$ cat src/rtl/truth_table_pkg.sv
// Shared types and constants for the truth-table sweeper and its benches.
package truth_table_pkg;

  typedef enum logic [1:0] {
    IDLE,
    DRIVE,
    SAMPLE,
    DONE
  } sweep_state_e;

  // Default geometry; the top derives its own row count from N_IN.
  localparam int unsigned N_IN_DEFAULT = 3;
  localparam int unsigned ROWS         = 2**N_IN_DEFAULT;

  // Width of the settle counter; covers SETTLE values 0..15.
  localparam int unsigned SETTLE_W = 4;

  // Golden table of the three-input reference SOP: minterms 0, 4, 5, 7.
  localparam logic [7:0] MT_SOP3 = 8'hB1;

endpackage

$ cat src/rtl/truth_table_sweeper_settle_counter.sv
// Loadable down-counter that holds each stimulus for SETTLE extra cycles.
module settle_counter
  import truth_table_pkg::*;
#(
  parameter int unsigned SETTLE = 1
) (
  input  logic clk,
  input  logic rst_n,
  input  logic load_i,
  input  logic en_i,
  output logic expired_o
);

  logic [SETTLE_W-1:0] count_q;
  logic [SETTLE_W-1:0] count_d;

  always_comb begin
    count_d = count_q;
    if (load_i) begin
      count_d = SETTLE_W'(SETTLE);
    end else if (en_i && (count_q != '0)) begin
      count_d = count_q - 1'b1;
    end
  end

  always_ff @(posedge clk or negedge rst_n) begin
    if (!rst_n) begin
      count_q <= '0;
    end else begin
      count_q <= count_d;
    end
  end

  // A load of zero expires at once, so DRIVE lasts a single cycle.
  assign expired_o = (count_q == '0);

endmodule

$ cat src/rtl/truth_table_sweeper.sv
// Walks every minterm of an N_IN-input function, captures two outputs into
// truth tables and reports whether and where the tables first differ.
module truth_table_sweeper
  import truth_table_pkg::*;
#(
  parameter int unsigned N_IN   = 3,
  parameter int unsigned SETTLE = 1
) (
  input  logic                 clk,
  input  logic                 rst_n,
  input  logic                 start,
  input  logic                 f_a,
  input  logic                 f_b,
  output logic [N_IN-1:0]      stim,
  output logic                 busy,
  output logic                 done,
  output logic [2**N_IN-1:0]   table_a,
  output logic [2**N_IN-1:0]   table_b,
  output logic                 mismatch,
  output logic [N_IN-1:0]      first_bad,
  input  logic [N_IN-1:0]      rd_idx,
  output logic                 rd_a,
  output logic                 rd_b
);

  localparam int unsigned     NROWS = 2**N_IN;
  localparam logic [N_IN-1:0] LAST  = N_IN'(NROWS - 1);

  sweep_state_e     state_q;
  logic [N_IN-1:0]  stim_q;
  logic             busy_q;
  logic             done_q;
  logic [NROWS-1:0] table_a_q;
  logic [NROWS-1:0] table_b_q;
  logic             mismatch_q;
  logic [N_IN-1:0]  first_bad_q;

  logic             settle_load;
  logic             settle_en;
  logic             settle_expired;

  // Reload on sweep entry and on every SAMPLE, which always returns to DRIVE
  // or finishes the sweep.
  assign settle_load = ((state_q == IDLE) && start) || (state_q == SAMPLE);
  assign settle_en   = (state_q == DRIVE);

  settle_counter #(
    .SETTLE (SETTLE)
  ) u_settle (
    .clk       (clk),
    .rst_n     (rst_n),
    .load_i    (settle_load),
    .en_i      (settle_en),
    .expired_o (settle_expired)
  );

  always_ff @(posedge clk or negedge rst_n) begin
    if (!rst_n) begin
      state_q     <= IDLE;
      stim_q      <= '0;
      busy_q      <= 1'b0;
      done_q      <= 1'b0;
      table_a_q   <= '0;
      table_b_q   <= '0;
      mismatch_q  <= 1'b0;
      first_bad_q <= '0;
    end else begin
      done_q <= 1'b0;
      unique case (state_q)
        IDLE: begin
          if (start) begin
            state_q     <= DRIVE;
            stim_q      <= '0;
            busy_q      <= 1'b1;
            table_a_q   <= '0;
            table_b_q   <= '0;
            mismatch_q  <= 1'b0;
            first_bad_q <= '0;
          end
        end
        DRIVE: begin
          if (settle_expired) begin
            state_q <= SAMPLE;
          end
        end
        SAMPLE: begin
          table_a_q[stim_q] <= f_a;
          table_b_q[stim_q] <= f_b;
          // Ascending sweep: the first difference seen is the lowest index.
          if ((f_a != f_b) && !mismatch_q) begin
            mismatch_q  <= 1'b1;
            first_bad_q <= stim_q;
          end
          if (stim_q == LAST) begin
            state_q <= DONE;
          end else begin
            stim_q  <= stim_q + 1'b1;
            state_q <= DRIVE;
          end
        end
        DONE: begin
          state_q <= IDLE;
          busy_q  <= 1'b0;
          done_q  <= 1'b1;
        end
        default: state_q <= IDLE;
      endcase
    end
  end

  assign stim      = stim_q;
  assign busy      = busy_q;
  assign done      = done_q;
  assign table_a   = table_a_q;
  assign table_b   = table_b_q;
  assign mismatch  = mismatch_q;
  assign first_bad = first_bad_q;
  assign rd_a      = table_a_q[rd_idx];
  assign rd_b      = table_b_q[rd_idx];

endmodule

$ cat config.mk
export PLATFORM = asap7
export DESIGN_NAME = truth_table_sweeper
export DESIGN_NICKNAME = d
export VERILOG_FILES = /design/src/rtl/truth_table_pkg.sv /design/src/rtl/truth_table_sweeper_settle_counter.sv /design/src/rtl/truth_table_sweeper.sv
export SDC_FILE = /design/constraint.sdc
export NUM_CORES = 1
export LEC_CHECK = 0
export BUFFER_PORTS_ARGS = -buffer_cell BUFx2_ASAP7_75t_R
export CORE_AREA = 2.5 2.5 7.7 12.9
export CORNER = BC
export CTS_CLUSTER_SIZE = 12
export DETAILED_ROUTE_END_ITERATION = 7
export DIE_AREA = 0 0 10.2 15.4
export PLACE_DENSITY = 0.72
export SKIP_CTS_REPAIR_TIMING = 1
export SLEW_MARGIN = 20
export SYNTH_ARGS = -nofsm -noshare
export SYNTH_HDL_FRONTEND = slang
export SYNTH_HIERARCHICAL = 1
export SYNTH_MINIMUM_KEEP_SIZE = 0
export SYNTH_SLANG_ARGS = --single-unit
$ cat constraint.sdc
# times in ps, capacitances in fF
create_clock -name clk -period 170 [get_ports clk]
set_input_delay 0 -clock clk [delete_from_list [all_inputs] [get_ports clk]]
set_output_delay 0 -clock clk [all_outputs]
set_load 0.5 [all_outputs]
# Word level (Yosys, flattened, before mapping)
# Index checks and enable logic that the tools add are counted.
[word_totals] ff_bits=31 inputBits=8 out_inout_bits=27 word_cells=68
[op_classes] add_sub_neg=2 magnitude_cmp=3 n_eq_ne=9 muxes=28 n_reduce_logical=17
[op_table] operator="one-hot mux 8 bit (2 select lines)" count=2
[op_table] operator="bitwise mux 8 bit" count=2
[op_table] operator="one-hot mux 3 bit (2 select lines)" count=2
[op_table] operator="2-to-1 mux 3 bit" count=3
[op_table] operator="< comparator 3 x 4 -> 1 bit, second input constant" count=2
[op_table] operator="2-to-1 mux 4 bit" count=2
[op_table] operator="2-to-1 mux 8 bit" count=1
[op_table] operator="one-hot mux 2 bit (4 select lines)" count=1
[op_table] operator="2-to-1 mux 1 bit" count=7
[op_table] operator="binary-select mux 1 bit (select 3 bit)" count=2
[op_table] operator="2-to-1 mux 2 bit" count=3
[op_table] operator="!= test 2 bit, second input constant" count=3
[op_table] operator="AND reduction 2 bit" count=3
[op_table] operator="AND reduction 3 bit" count=2
[op_table] operator="nonzero test 2 bit" count=3
[op_table] operator="equality test 2 bit, second input constant" count=2
[op_table] operator="logical AND 1 bit" count=4
[op_table] operator="zero test 4 bit" count=1
[op_table] operator="one-hot mux 1 bit (2 select lines)" count=2
[op_table] operator="nonzero test 4 bit" count=1
[op_table] operator="subtractor 4 x 1 -> 4 bit, second input constant" count=1
[op_table] operator="adder 3 x 1 -> 3 bit, second input constant" count=1
[op_table] operator="demux 1 bit (select 3 bit)" count=1
[op_table] operator="equality test 3 bit, second input constant" count=1
[op_table] operator="7 further kinds" count=7

# Logic depth before layout (Yosys ltp)
# Gate-level depths: netlist of the first run.
[logic_depth] depth_word=6 depth_mapped=7 mapped_depth_nobuf=5

# Modules after synthesis
# Netlist of the first run, hierarchy kept.
[by_module_without_submodules] module="truth_table_sweeper" instances=1 cells_per_inst=170 area_per_inst_um2=22.497 seq_area_each_um2=10.235
[by_module_without_submodules] module="settle_counter" instances=1 cells_per_inst=20 area_per_inst_um2=3.178 seq_area_each_um2=1.516

# Worst setup path before layout of the first run
# No wires, ideal clock.
[synth_path] path_type="flip-flop to flip-flop" start="register state_q[0]" end="register u_settle.count_q[2]" setup_time_ps=14.6 arrival_time_ps=158.8 t_required_ps=155.4 setup_slack_ps=-3.5 stages_incl_launch_ff=8 path_buffers=2 synth_period_minus_slack_ps=173.5 path_cell_list="DFFASRHQNx1 > BUFx6f > INVx4 > BUFx3 > AND2x2 > AND3x4 > AND3x1 > OA21x2"
[synth_via] elab_cells_between_ends=8 cone_classes="eq/ne: 2; mux: 1; reduce/logical: 5"
[synth_lines] item="start: declaration" line_no="truth_table_sweeper.sv:29" text="sweep_state_e state_q;"
[synth_lines] item="start signal: assignment" line_no="truth_table_sweeper.sv:59" text="state_q <= IDLE;"
[synth_lines] item="start signal: assignment" line_no="truth_table_sweeper.sv:72" text="state_q <= DRIVE;"
[synth_lines] item="start signal: assignment" line_no="truth_table_sweeper.sv:83" text="state_q <= SAMPLE;"
[synth_lines] item="equality test 2 x 1 -> 1 bit" line_no="truth_table_sweeper.sv:45" text="assign settle_en = (state_q == DRIVE);"
[synth_lines] item="via settle_en" line_no="truth_table_sweeper.sv:39" text="logic settle_en;"
[synth_lines] item="logical AND 1 bit" line_no="truth_table_sweeper_settle_counter.sv:21" text="end else if (en_i && (count_q != '0)) begin"
[synth_lines] item="nonzero test 2 bit (no line)"
[synth_lines] item="end signal: assignment" line_no="truth_table_sweeper_settle_counter.sv:30" text="count_q <= count_d;"
[synth_lines] item="end: declaration" line_no="truth_table_sweeper_settle_counter.sv:14" text="logic [SETTLE_W-1:0] count_q;"
# The timed path passes the listed nets, and every way through them passes these cells.
# A chain may end at the register's enable or synchronous reset.

# Worst setup path in the final report of the first run
[layout_path] start="register state_q[0]" end="register table_b_q[3] (netlist: table_b[3])"
[layout_via] elab_chain_len=3 elab_cells_between_ends=6 cone_classes="eq/ne: 2; mux: 1; reduce/logical: 3"
[layout_lines] item="equality test 2 bit or zero test 2 bit (tied branches)" line_no="truth_table_sweeper.sv:69" text="unique case (state_q)"
[layout_lines] item="nonzero test 2 bit (no line) or != test 2 bit (tied branches)"
[layout_lines] item="AND reduction 2 bit (no line)"
[layout_lines] item="end signal: assignment" line_no="truth_table_sweeper.sv:64" text="table_b_q <= '0;"
[layout_lines] item="end signal: assignment" line_no="truth_table_sweeper.sv:76" text="table_b_q <= '0;"
[layout_lines] item="end signal: indexed assignment" line_no="truth_table_sweeper.sv:88" text="table_b_q[stim_q] <= f_b;"
[layout_lines] item="end: declaration" line_no="truth_table_sweeper.sv:34" text="logic [NROWS-1:0] table_b_q;"
# Parallel ways exist; a longest one is shown, timed or not.

==> results, run 1 <==
- The number of cells produced by synthesis is 190.
- The worst setup path is of the reg2reg kind.
- Sorting the synthesized cells by area gives the leading types as DFFASRHQNx1_ASAP7_75t_R (46%), AND3x1_ASAP7_75t_R (8.5%), AO21x1_ASAP7_75t_R (6.8%), INVx1_ASAP7_75t_R (4.9%), OA211x2_ASAP7_75t_R (4.5%).
- The total overflow left after global routing is 0.
- The cell taking the most area after synthesis is DFFASRHQNx1_ASAP7_75t_R.
- Once layout is done, the placed cells without fillers occupy approximately 33 sq um.
- Dividing total power by cell area gives a power density of approximately 28000 nW/um^2.
- The number of top-level pins is 35.
- The die span in y is 15.4 um.
- Max-cap violations in this run came to 0.
- The commonest cells after synthesis are DFFASRHQNx1_ASAP7_75t_R (31), INVx1_ASAP7_75t_R (29), AND3x1_ASAP7_75t_R (25).
- The first global-routing pass estimated about 900 um of wire.
- The largest clock skew in the final design is a little under 3 ps.
- The worst max-slew margin expressed relative to the limit is around 70%.
- The number of global-route vias before repair is 1819.
- The slowest cell on the critical path is DFFASRHQNx1_ASAP7_75t_R.
- The number of vias in the routed layout is between 1500 and 2000.
- Clock tree synthesis found a total of 31 sinks.
- The max-slew violation count came to 0.
- The DRC marker count from the first detailed-route iteration is 14.
- For this run, the number of Yosys warnings is 33.
- At the worst endpoint, the required time is between 200 and 250 ps.
- The leakage power is approximately 17 nW.
- For this run, the total global-route usage over all layers was measured as about 4.5%.
- The portion of the post-synthesis area used by sequential elements is around 46%.
- The count of H-tree levels built during CTS is 2.
- For flop-to-flop paths, the worst setup slack is around 7.8 ps.
- The highest cell delay on the worst timing path is between 50 and 60 ps.
- The post-route core utilization is around 64%.
- After clock tree synthesis, the clock-pin slew on the worst setup and hold paths is ~20 ps.
- The critical path goes through INVx4 > BUFx3 > OR5x1 > AND3x1 > AO21x1.
- Routability-driven placement finished with a final weighted congestion of 0.520.
- The run finished with clean final reports.
- The critical path's top delay family is flip-flops.
- The remaining antenna violation count is 0.
- The row count is 37.
- The number of CTS-inserted buffers is 5.
- The final hold violation count is 0.
- The startpoint of the lowest-slack register-to-register path is state_q[0].
- The number of iterations in the first detailed-routing pass is 2.
- The endpoint of the most critical register-to-register path is table_b[3].
- In this run the deepest clock path goes through 2 buffers.
- In this run the worst hold path is classified as in2async.
- The most frequent cell after synthesis is DFFASRHQNx1_ASAP7_75t_R.
- Counting cells, the worst reg-to-reg path comes to 5.
- The mean area per synthesized cell is 0.135 sq um.
- The post-place instance area is 31.7 sq um.
- The area of the die is 157 sq um.
- The core box area is 51.2 sq um.
- The total wirelength of the detailed-routed design is 574 um.
- The worst IR drop on VDD is 9780 uV.
- The minimum setup slack after placement is 10.7 ps.
- The tree is rooted in a BUFx2_ASAP7_75t_R.
- In this run, synthesis produced a sequential element count of 31.
- The final critical-path share of the clock period is 95.4%.
- The total power draw is 0.922 mW.
- In this run the horizontal extent of the chip is 10.2 um.
- After detailed routing, the number of vias per cell comes to approximately 5.6.
- The worst path meets setup with 7.83 ps of slack.
- In this run the tool buffered the top-level ports with 34 buffer cells.
- The actual transition at the worst max-transition pin is approximately 97 ps.
- Setup violations remaining at the end of the flow were counted as 0.
- The worst setup path is launched from a flop.
- The post-synthesis to final-layout area growth is 28.5%.
- Clock latency on the worst-skew pair, taken at its later pin, is about 37 ps.
- The effective utilization at floorplan is between 50% and 60%.
- The layout net count is about 280.
- The total inserted antenna cells is 0.
- Setup repair after global routing left no endpoint under its margin.
- The time the final worst path needs with I/O delays and setup is approximately 160 ps.
- The HPWL after detailed placement is a little under 500 um.
- The launch point of the critical path is state_q[0].
- The layout cell share with drive strength beyond 1 is about a third.
- The maximum number of pins on one net before global-route repair is 32.
- Hold is met by about 0.32 ps.
- The layout filler cell count is roughly 310.
- Setup total negative slack on the finished layout was measured at 0 ps.
- The synthesized netlist contains 31 unique library cells.
- Along the worst path, the maximum fanout reaches 8.
- The number of placed instances, taps included is ~330.
- The capturing element type of the critical path is a flop.
- In the synthesized netlist the async set-or-reset flop fraction comes to 100%.
- The number of cells on the critical path is 5.
- In the routed design, unresolved DRC markers number 0.
- The share of synthesized area in the top cell type comes to roughly 46%.
- The number of standard cells in the layout, taps in and fillers out is roughly 340.
- The clock tree from TritonCTS is built.
- The average wire per cell in the routed design is approximately 1.7 um.
- The cell area that synthesis handed to floorplanning was roughly 26 sq um.
- The most frequently used flop master after synthesis is DFFASRHQNx1_ASAP7_75t_R.
- The arrival time reported for the critical path endpoint is between 150 and 200 ps.
- The achievable frequency is slightly above 6000 MHz.
- The combined buffer and inverter count along the critical path is 2.
state kept, by name, indices dropped and copies added (netlist names):
signal and flops:
busy 1, done 1, first_bad 3, mismatch 1, state_q 2, stim 3, table_a 8, table_b 8
u_settle/count_q 4
where the power goes:
| group | switching [mW] | leakage, nW | total (mW) | internal [mW] |
|---|---|---|---|---|
| Clock | 0.0879 | 0.565 | 0.187 | 0.0993 |
| Sequential | 0.0371 | 3.19 | 0.281 | 0.244 |
| Combinational | 0.247 | 13.6 | 0.455 | 0.208 |
| Total | 0.372 | 17.4 | 0.922 | 0.550 |
routing by layer:
layer | GRT usage (%) | wire length (um) | vias to the layer above
M1 | - | - | 771
M5 | 2.08 | 27 | 0
M7 | 0 | 0 | -
M6 | 0 | 0 | 0
M4 | 2.13 | 43 | 27
M3 | 10.8 | 345 | 69
M2 | 6.58 | 157 | 1059
worst max path at each step:
stage | to
final | table_b[3]
after floorplan | u_settle/count_q[2]
after detailed placement | stim[1]
after global routing | table_a[3]
after CTS | table_a[3]
after global placement | stim[1]
worst reg2reg max path: stages (launching register included):
cell,delay [ps]
DFFASRHQNx1_ASAP7_75t_R,57
INVx4_ASAP7_75t_R,13
BUFx3_ASAP7_75t_R,20
OR5x1_ASAP7_75t_R,39
AND3x1_ASAP7_75t_R,16
AO21x1_ASAP7_75t_R,15
final cells by class:
cell class / count / area, sq um / area share [%]
Clock buffer: 8 / 0.787 / 2.39
Inverter: 32 / 1.49 / 4.51
Multi-Input combinational cell: 113 / 11.3 / 34.2
Sequential cell: 31 / 11.8 / 35.6
Tap cell: 74 / 2.16 / 6.54
Tie cell: 31 / 1.36 / 4.11
Timing Repair Buffer: 53 / 4.16 / 12.6
cell families (layout without fill, tap and decap cells):
logic type / count (synthesis) / count (layout) / synth area share, %
compound gates: 43 / 43 / 17.4
simple gates: 69 / 69 / 25.7
buf+inv: 44 / 93 / 10.2
flops: 31 / 31 / 45.8
xor+xnor: 1 / 1 / 0.625
other cells: 2 / 31 / 0.341
placed cells by master (no fill, tap or decap), types with 2 or more instances in the layout:
cell and instances:
AND4x1_ASAP7_75t_R 3, DFFASRHQNx1_ASAP7_75t_R 31, OA21x2_ASAP7_75t_R 3, BUFx8_ASAP7_75t_R 2
BUFx6f_ASAP7_75t_R 2, AND3x1_ASAP7_75t_R 25, AND4x2_ASAP7_75t_R 2, BUFx2_ASAP7_75t_R 47
OR4x1_ASAP7_75t_R 4, BUFx3_ASAP7_75t_R 10, TIEHIx1_ASAP7_75t_R 31, OA211x2_ASAP7_75t_R 10
NAND2x1_ASAP7_75t_R 10, AO21x1_ASAP7_75t_R 20, AOI21x1_ASAP7_75t_R 3, AND2x2_ASAP7_75t_R 3
NOR2x1_ASAP7_75t_R 6, OR3x1_ASAP7_75t_R 4, INVx1_ASAP7_75t_R 29, OR5x1_ASAP7_75t_R 6
OAI21x1_ASAP7_75t_R 5
Power figures use the tool's default switching activity.
==> inputs of run 2 (changes only) <==
MAX_ROUTING_LAYER = M5   (was not set)
==> results, run 2 (synthesized netlist as in run 1, its figures left out) <==
- Outcome: completed (unchanged).
- The number of top-level pins is 35 (unchanged).
- The layout cell share with drive strength beyond 1 was 32.3% (was 32.8%).
- The highest cell delay on the worst timing path was 44 ps (was 57 ps).
- The core box area came to 51.2 sq um (unchanged).
- The remaining antenna violation count is 0 (unchanged).
- The accumulated negative setup slack is 0 ps (unchanged).
- The power density relative to cell area is 26400 nW/um^2 (was 28000 nW/um^2).
- The total power draw is 0.862 mW (was 0.922 mW).
- The required arrival time at the worst endpoint is 193 ps (was 204 ps).
- The buffer type at the clock tree root is BUFx2_ASAP7_75t_R (unchanged).
- The minimum setup slack after placement is 10.3 ps (was 10.7 ps).
- The sum of net half-perimeters after detailed placement is 477 um (was 481 um).
- The total wirelength of the detailed-routed design came to 577 um (was 574 um).
- The time the final worst path needs with I/O delays and setup is 163 ps (was 162 ps).
- The worst IR drop on VDD was 10600 uV (was 9780 uV).
- The row count is 37 (unchanged).
- The DRC violation count after routing came to 0 (unchanged).
- The final hold violation count is 0 (unchanged).
- The insertion delay of the later-clocked pin in the worst-skew pair is 36 ps (was 37 ps).
- The M4 usage is 2.10% (was 2.13%).
- The actual transition at the worst max-transition pin is 96.7 ps (was 97.1 ps).
- The top fanout value on the critical path was 15 (was 8).
- The count of H-tree levels built during CTS is 2 (unchanged).
- The leakage power is 17.0 nW (was 17.4 nW).
- The kind of launch point of the worst setup path is a flop (unchanged).
- The capturing element type of the critical path is a flop (unchanged).
- Setup repair after global routing missed its margin: false (unchanged).
- The area of the die came to 157 sq um (unchanged).
- The number of maximum-capacitance constraint violations came to 0 (unchanged).
- The number of global-route vias before repair came to 1887 (was 1819).
- The total inserted antenna cells is 0 (unchanged).
- The global-route congestion overflow total is 0 (unchanged).
- The number of standard cells in the layout, taps in and fillers out is 340 (was 342).
- The die width is 10.2 um (unchanged).
- The DRC marker count from the first detailed-route iteration came to 15 (was 14).
- The achievable frequency came to 6130 MHz (was 6170 MHz).
- The number of vias in the routed layout is 1930 (was 1926).
- The number of setup violations in the final report is 0 (unchanged).
- The effective utilization at floorplan is 50.1% (unchanged).
- The arrival time reported for the critical path endpoint was 186 ps (was 196 ps).
- Commonest cells after routing, fill and taps aside: BUFx2_ASAP7_75t_R (47), DFFASRHQNx1_ASAP7_75t_R (31), TIEHIx1_ASAP7_75t_R (31) (unchanged).
- The final critical-path share of the clock period was 96.0% (was 95.4%).
- The number of CTS-inserted buffers is 5 (unchanged).
- The number of placed instances, taps included is 327 (unchanged).
- CP cell instances: BUFx6f > INVx3 > OR3x1 > BUFx3 > AND3x1 > AO21x1 (was INVx4 > BUFx3 > OR5x1 > AND3x1 > AO21x1).
- The number of iterations in the first detailed-routing pass is 3 (was 2).
- The clock-pin slew of the registers on the worst-case setup and hold paths is 19 ps (was 20 ps).
- The clock tree from TritonCTS was built (unchanged).
- The average vias per placed instance is 5.68 (was 5.63).
- The die span in y is 15.4 um (unchanged).
- The maximum clock path buffer count is 2 (unchanged).
- The average wire per cell in the routed design is 1.70 um (was 1.68 um).
- The worst max-slew margin expressed relative to the limit was 69.8% (was 69.7%).
- The M2 capacity usage during global routing is 6.57% (was 6.58%).
- The wire length of the first global-routing pass is 900 um (was 897 um).
- The highest-utilization routing layer at the global route stage is M3 (unchanged).
- The post-route core utilization was 63.7% (was 64.4%).
- The routability congestion estimate is 0.551 (was 0.520).
- The total clock sinks is 31 (unchanged).
- The smallest setup slack after layout is 6.78 ps (was 7.83 ps).
- The slowest cell on the critical path is DFFASRHQNx1_ASAP7_75t_R (unchanged).
- The most frequent standard cell in the layout excluding fill and tap cells is BUFx2_ASAP7_75t_R (unchanged).
- The type of the worst min-delay path is in2async (unchanged).
- The path type of the worst setup path is reg2reg (unchanged).
- The maximum number of pins on one net before global-route repair is 32 (unchanged).
- The post-synthesis to final-layout area growth is 27.1% (was 28.5%).
- The overall routing resource usage came to 5.91% (was 4.52%).
- The largest clock skew in the final design is 2.77 ps (was 2.98 ps).
- The port buffer count is 34 (unchanged).
- The layout net count is 275 (unchanged).
- The max-slew violation count is 0 (unchanged).
- The M3 usage is 11.1% (was 10.8%).
[run 2: cell type report]
| class | instances | area, sq um |
|---|---|---|
| tie | 31 | 1.36 |
| tap | 74 | 2.16 |
| clock buffer | 6 | 0.437 |
| multi-input combinational | 113 | 11.3 |
| inverter | 32 | 1.49 |
| timing repair buffer | 53 | 4.16 |
| sequential | 31 | 11.8 |
| fill | 327 | 18.6 |
[run 2: power breakdown]
part | internal [mW] | total [mW] | switching, mW
Sequential | 0.244 | 0.281 | 0.0368
Clock | 0.0471 | 0.128 | 0.0805
Combinational | 0.208 | 0.454 | 0.247
[run 2: final timing paths]
kind | start | end | slack [ps] | cells after the start
setup reg to reg | state_q[1] | table_b[7] | 7 | 6
hold / removal | rst_n | mismatch | 1 | 3
setup / recovery | state_q[1] | table_b[7] | 7 | 6
min in group clk | f_b | table_b[5] | 11 | 4
max in group asynchronous | rst_n | table_b[0] | 150 | 3
hold reg to reg | busy | busy | 38 | 1
[run 2: critical path, delay by kind of cell, from the launching register on]
kind                   cells  cell delay [ps]
buffers and inverters      3               52
flip-flops                 1               44
AND/OR/NAND/NOR            2               37
AO/OA/AOI/OAI              1               13
[run 2: per-stage QoR]
| step | hold slack, ps | cell area (sq um) |
|---|---|---|
| after global routing | 1.07 | 32.6 |
| after detailed placement | 19.7 | 31.7 |
| final | 1.36 | 32.6 |
| after global placement | 19.0 | 31.7 |
| after CTS | -21.8 | 32.1 |
| after floorplan | -16.9 | 27.0 |
[run 2: per-layer routing]
metal  vias to the layer above  part of all wire [%]  routed length [um]
M1                         769                     -                   -
M2                        1051                    27                 158
M3                          86                    61                 350
M4                          24                   7.8                  45
M5                           0                   4.0                  23
M6                           0                     0                   0
M7                           -                     0                   0
==> inputs of run 3 (changes only) <==
clock period = 150 ps   (was 170 ps; I/O delays follow)
==> results, run 3 (synthesized netlist as in run 1, its figures left out) <==
- The insertion delay of the later-clocked pin in the worst-skew pair is 37 ps (was 36 ps).
- The total wirelength of the detailed-routed design came to 609 um (was 577 um).
- The total inserted antenna cells is 0 (unchanged).
- The row count was 37 (unchanged).
- The remaining antenna violation count is 0 (unchanged).
- The layout cell share with drive strength beyond 1 came to 39.4% (was 32.3%).
- The actual transition at the worst max-transition pin is 95.4 ps (was 96.7 ps).
- The checks that failed: negative setup slack.
- The post-synthesis to final-layout area growth is 36.3% (was 27.1%).
- The sum of net half-perimeters after detailed placement is 483 um (was 477 um).
- The layout filler cell count is 319 (was 327).
- The capturing element type of the critical path is a flop (unchanged).
- The buffer type at the clock tree root was BUFx2_ASAP7_75t_R (unchanged).
- The port buffer count was 34 (unchanged).
- The top fanout value on the critical path came to 7 (was 15).
- The final critical-path share of the clock period was 106% (was 96.0%).
- The die span in y came to 15.4 um (unchanged).
- The kind of launch point of the worst setup path is a flop (unchanged).
- The required arrival time at the worst endpoint was 182 ps (was 193 ps).
- The area of the die is 157 sq um (unchanged).
- The highest-utilization routing layer at the global route stage is M3 (unchanged).
- The max-slew violation count is 0 (unchanged).
- The maximum clock path buffer count is 2 (unchanged).
- Setup repair after global routing missed its margin: true (was false).
- The clock-pin slew of the registers on the worst-case setup and hold paths is 19 ps (about the same).
- The time the final worst path needs with I/O delays and setup is 159 ps (was 163 ps).
- The effective utilization at floorplan was 50.1% (unchanged).
- The achievable frequency came to 6290 MHz (was 6130 MHz).
- The DRC marker count from the first detailed-route iteration came to 20 (was 15).
- The wire length of the first global-routing pass is 901 um (was 900 um).
- The most frequent standard cell in the layout excluding fill and tap cells is BUFx2_ASAP7_75t_R (unchanged).
- The post-route core utilization is 68.3% (was 63.7%).
- The count of H-tree levels built during CTS was 2 (unchanged).
- The total power draw is 1.17 mW (was 0.862 mW).
- The maximum number of pins on one net before global-route repair was 32 (unchanged).
- The layout net count came to 291 (was 275).
- The average vias per placed instance is 5.73 (was 5.68).
- The core box area came to 51.2 sq um (unchanged).
- The type of the worst min-delay path is in2reg (was in2async).
- The largest clock skew in the final design is 2.60 ps (was 2.77 ps).
- The number of maximum-capacitance constraint violations is 0 (unchanged).
- The smallest setup slack after layout is -8.93 ps (was 6.78 ps).
- The M4 usage is 2.37% (was 2.10%).
- Outcome: complete, but fails checks (was completed).
- The global-route congestion overflow total is 0 (unchanged).
- The routability congestion estimate is 0.576 (was 0.551).
- The clock tree from TritonCTS is built (unchanged).
- The arrival time reported for the critical path endpoint is 191 ps (was 186 ps).
- The final hold slack is 2.61 ps (was 1.36 ps).
- The worst max-slew margin expressed relative to the limit is 70.2% (was 69.8%).
- The M3 usage is 10.5% (was 11.1%).
- The number of vias in the routed layout was 2050 (was 1930).
- The number of top-level pins is 35 (unchanged).
- The number of global-route vias before repair came to 1843 (was 1887).
- The path type of the worst setup path is reg2reg (unchanged).
- The number of CTS-inserted buffers is 5 (unchanged).
- The leakage power is 19.7 nW (was 17.0 nW).
- The M2 capacity usage during global routing is 6.81% (was 6.57%).
- The number of setup violations in the final report is 23 (was 0).
- The total clock sinks is 31 (unchanged).
- The worst IR drop on VDD is 13600 uV (was 10600 uV).
- The final hold violation count is 0 (unchanged).
- The number of iterations in the first detailed-routing pass is 3 (unchanged).
- Commonest cells after routing, fill and taps aside: BUFx2_ASAP7_75t_R (46), DFFASRHQNx1_ASAP7_75t_R (31), TIEHIx1_ASAP7_75t_R (31) (was BUFx2_ASAP7_75t_R (47), DFFASRHQNx1_ASAP7_75t_R (31), TIEHIx1_ASAP7_75t_R (31)).
- The average wire per cell in the routed design is 1.70 um (about the same).
- The power density relative to cell area is 33300 nW/um^2 (was 26400 nW/um^2).
- The die width is 10.2 um (unchanged).
- The overall routing resource usage is 5.84% (was 5.91%).
- The DRC violation count after routing was 0 (unchanged).
-- run 3: cell count changes in the layout (fill, tap and decap cells not counted), sizes merged --
| cell | previous run | this run |
|---|---|---|
| BUF | 59 | 77 |
-- run 3: routing by layer --
layer	up-vias	share of wire, %	wire [um]
M2	1116	27	166
M3	109	60	367
M6	0	0	0
M1	802	-	-
M4	23	8.9	54
M7	-	0	0
M5	0	3.3	20
-- run 3: final timing paths --
path	start	slack (ps)	to	cells after the start
hold reg to reg	busy	39	busy	1
setup / recovery	state_q[0]	-9	stim[0]	4
hold / removal	start	3	stim[2]	4
setup reg to reg	state_q[0]	-9	stim[0]	4
min in group asynchronous	rst_n	12	table_a[2]	4
max in group asynchronous	rst_n	117	mismatch	4
-- run 3: critical path, stage by stage, from the launching register on --
cell                     delay [ps]
DFFASRHQNx1_ASAP7_75t_R          57
INVx4_ASAP7_75t_R                13
OR3x2_ASAP7_75t_R                32
OA211x2_ASAP7_75t_R              29
OR3x2_ASAP7_75t_R                24
-- run 3: where the power goes --
part	switching [mW]	internal [mW]	total [mW]	leakage, nW
registers	0.0465	0.276	0.322	3.19
logic	0.310	0.321	0.631	16.0
clock network	0.0993	0.113	0.212	0.565
total	0.456	0.709	1.17	19.7
-- run 3: area by class of cell --
type | count | area, sq um | share of cell area (%)
Clock buffer | 8 | 0.787 | 2.25
Inverter | 32 | 1.52 | 4.33
Multi-Input combinational cell | 113 | 11.7 | 33.4
Sequential cell | 31 | 11.8 | 33.6
Tap cell | 74 | 2.16 | 6.16
Tie cell | 31 | 1.36 | 3.87
Timing Repair Buffer | 69 | 5.74 | 16.4
-- run 3: per-stage QoR --
stage / setup TNS [ps] / area, sq um / cells / setup slack (ps)
floorplan: -51.9 / 27.2 / 219 / -14.2
global placement: -24.7 / 32.8 / 338 / -3.39
detailed placement: -50.5 / 32.8 / 338 / -5.85
CTS: -154 / 33.6 / 346 / -10.7
global route: -193 / 35.0 / 358 / -12.5
finish: -102 / 35.0 / 358 / -8.93
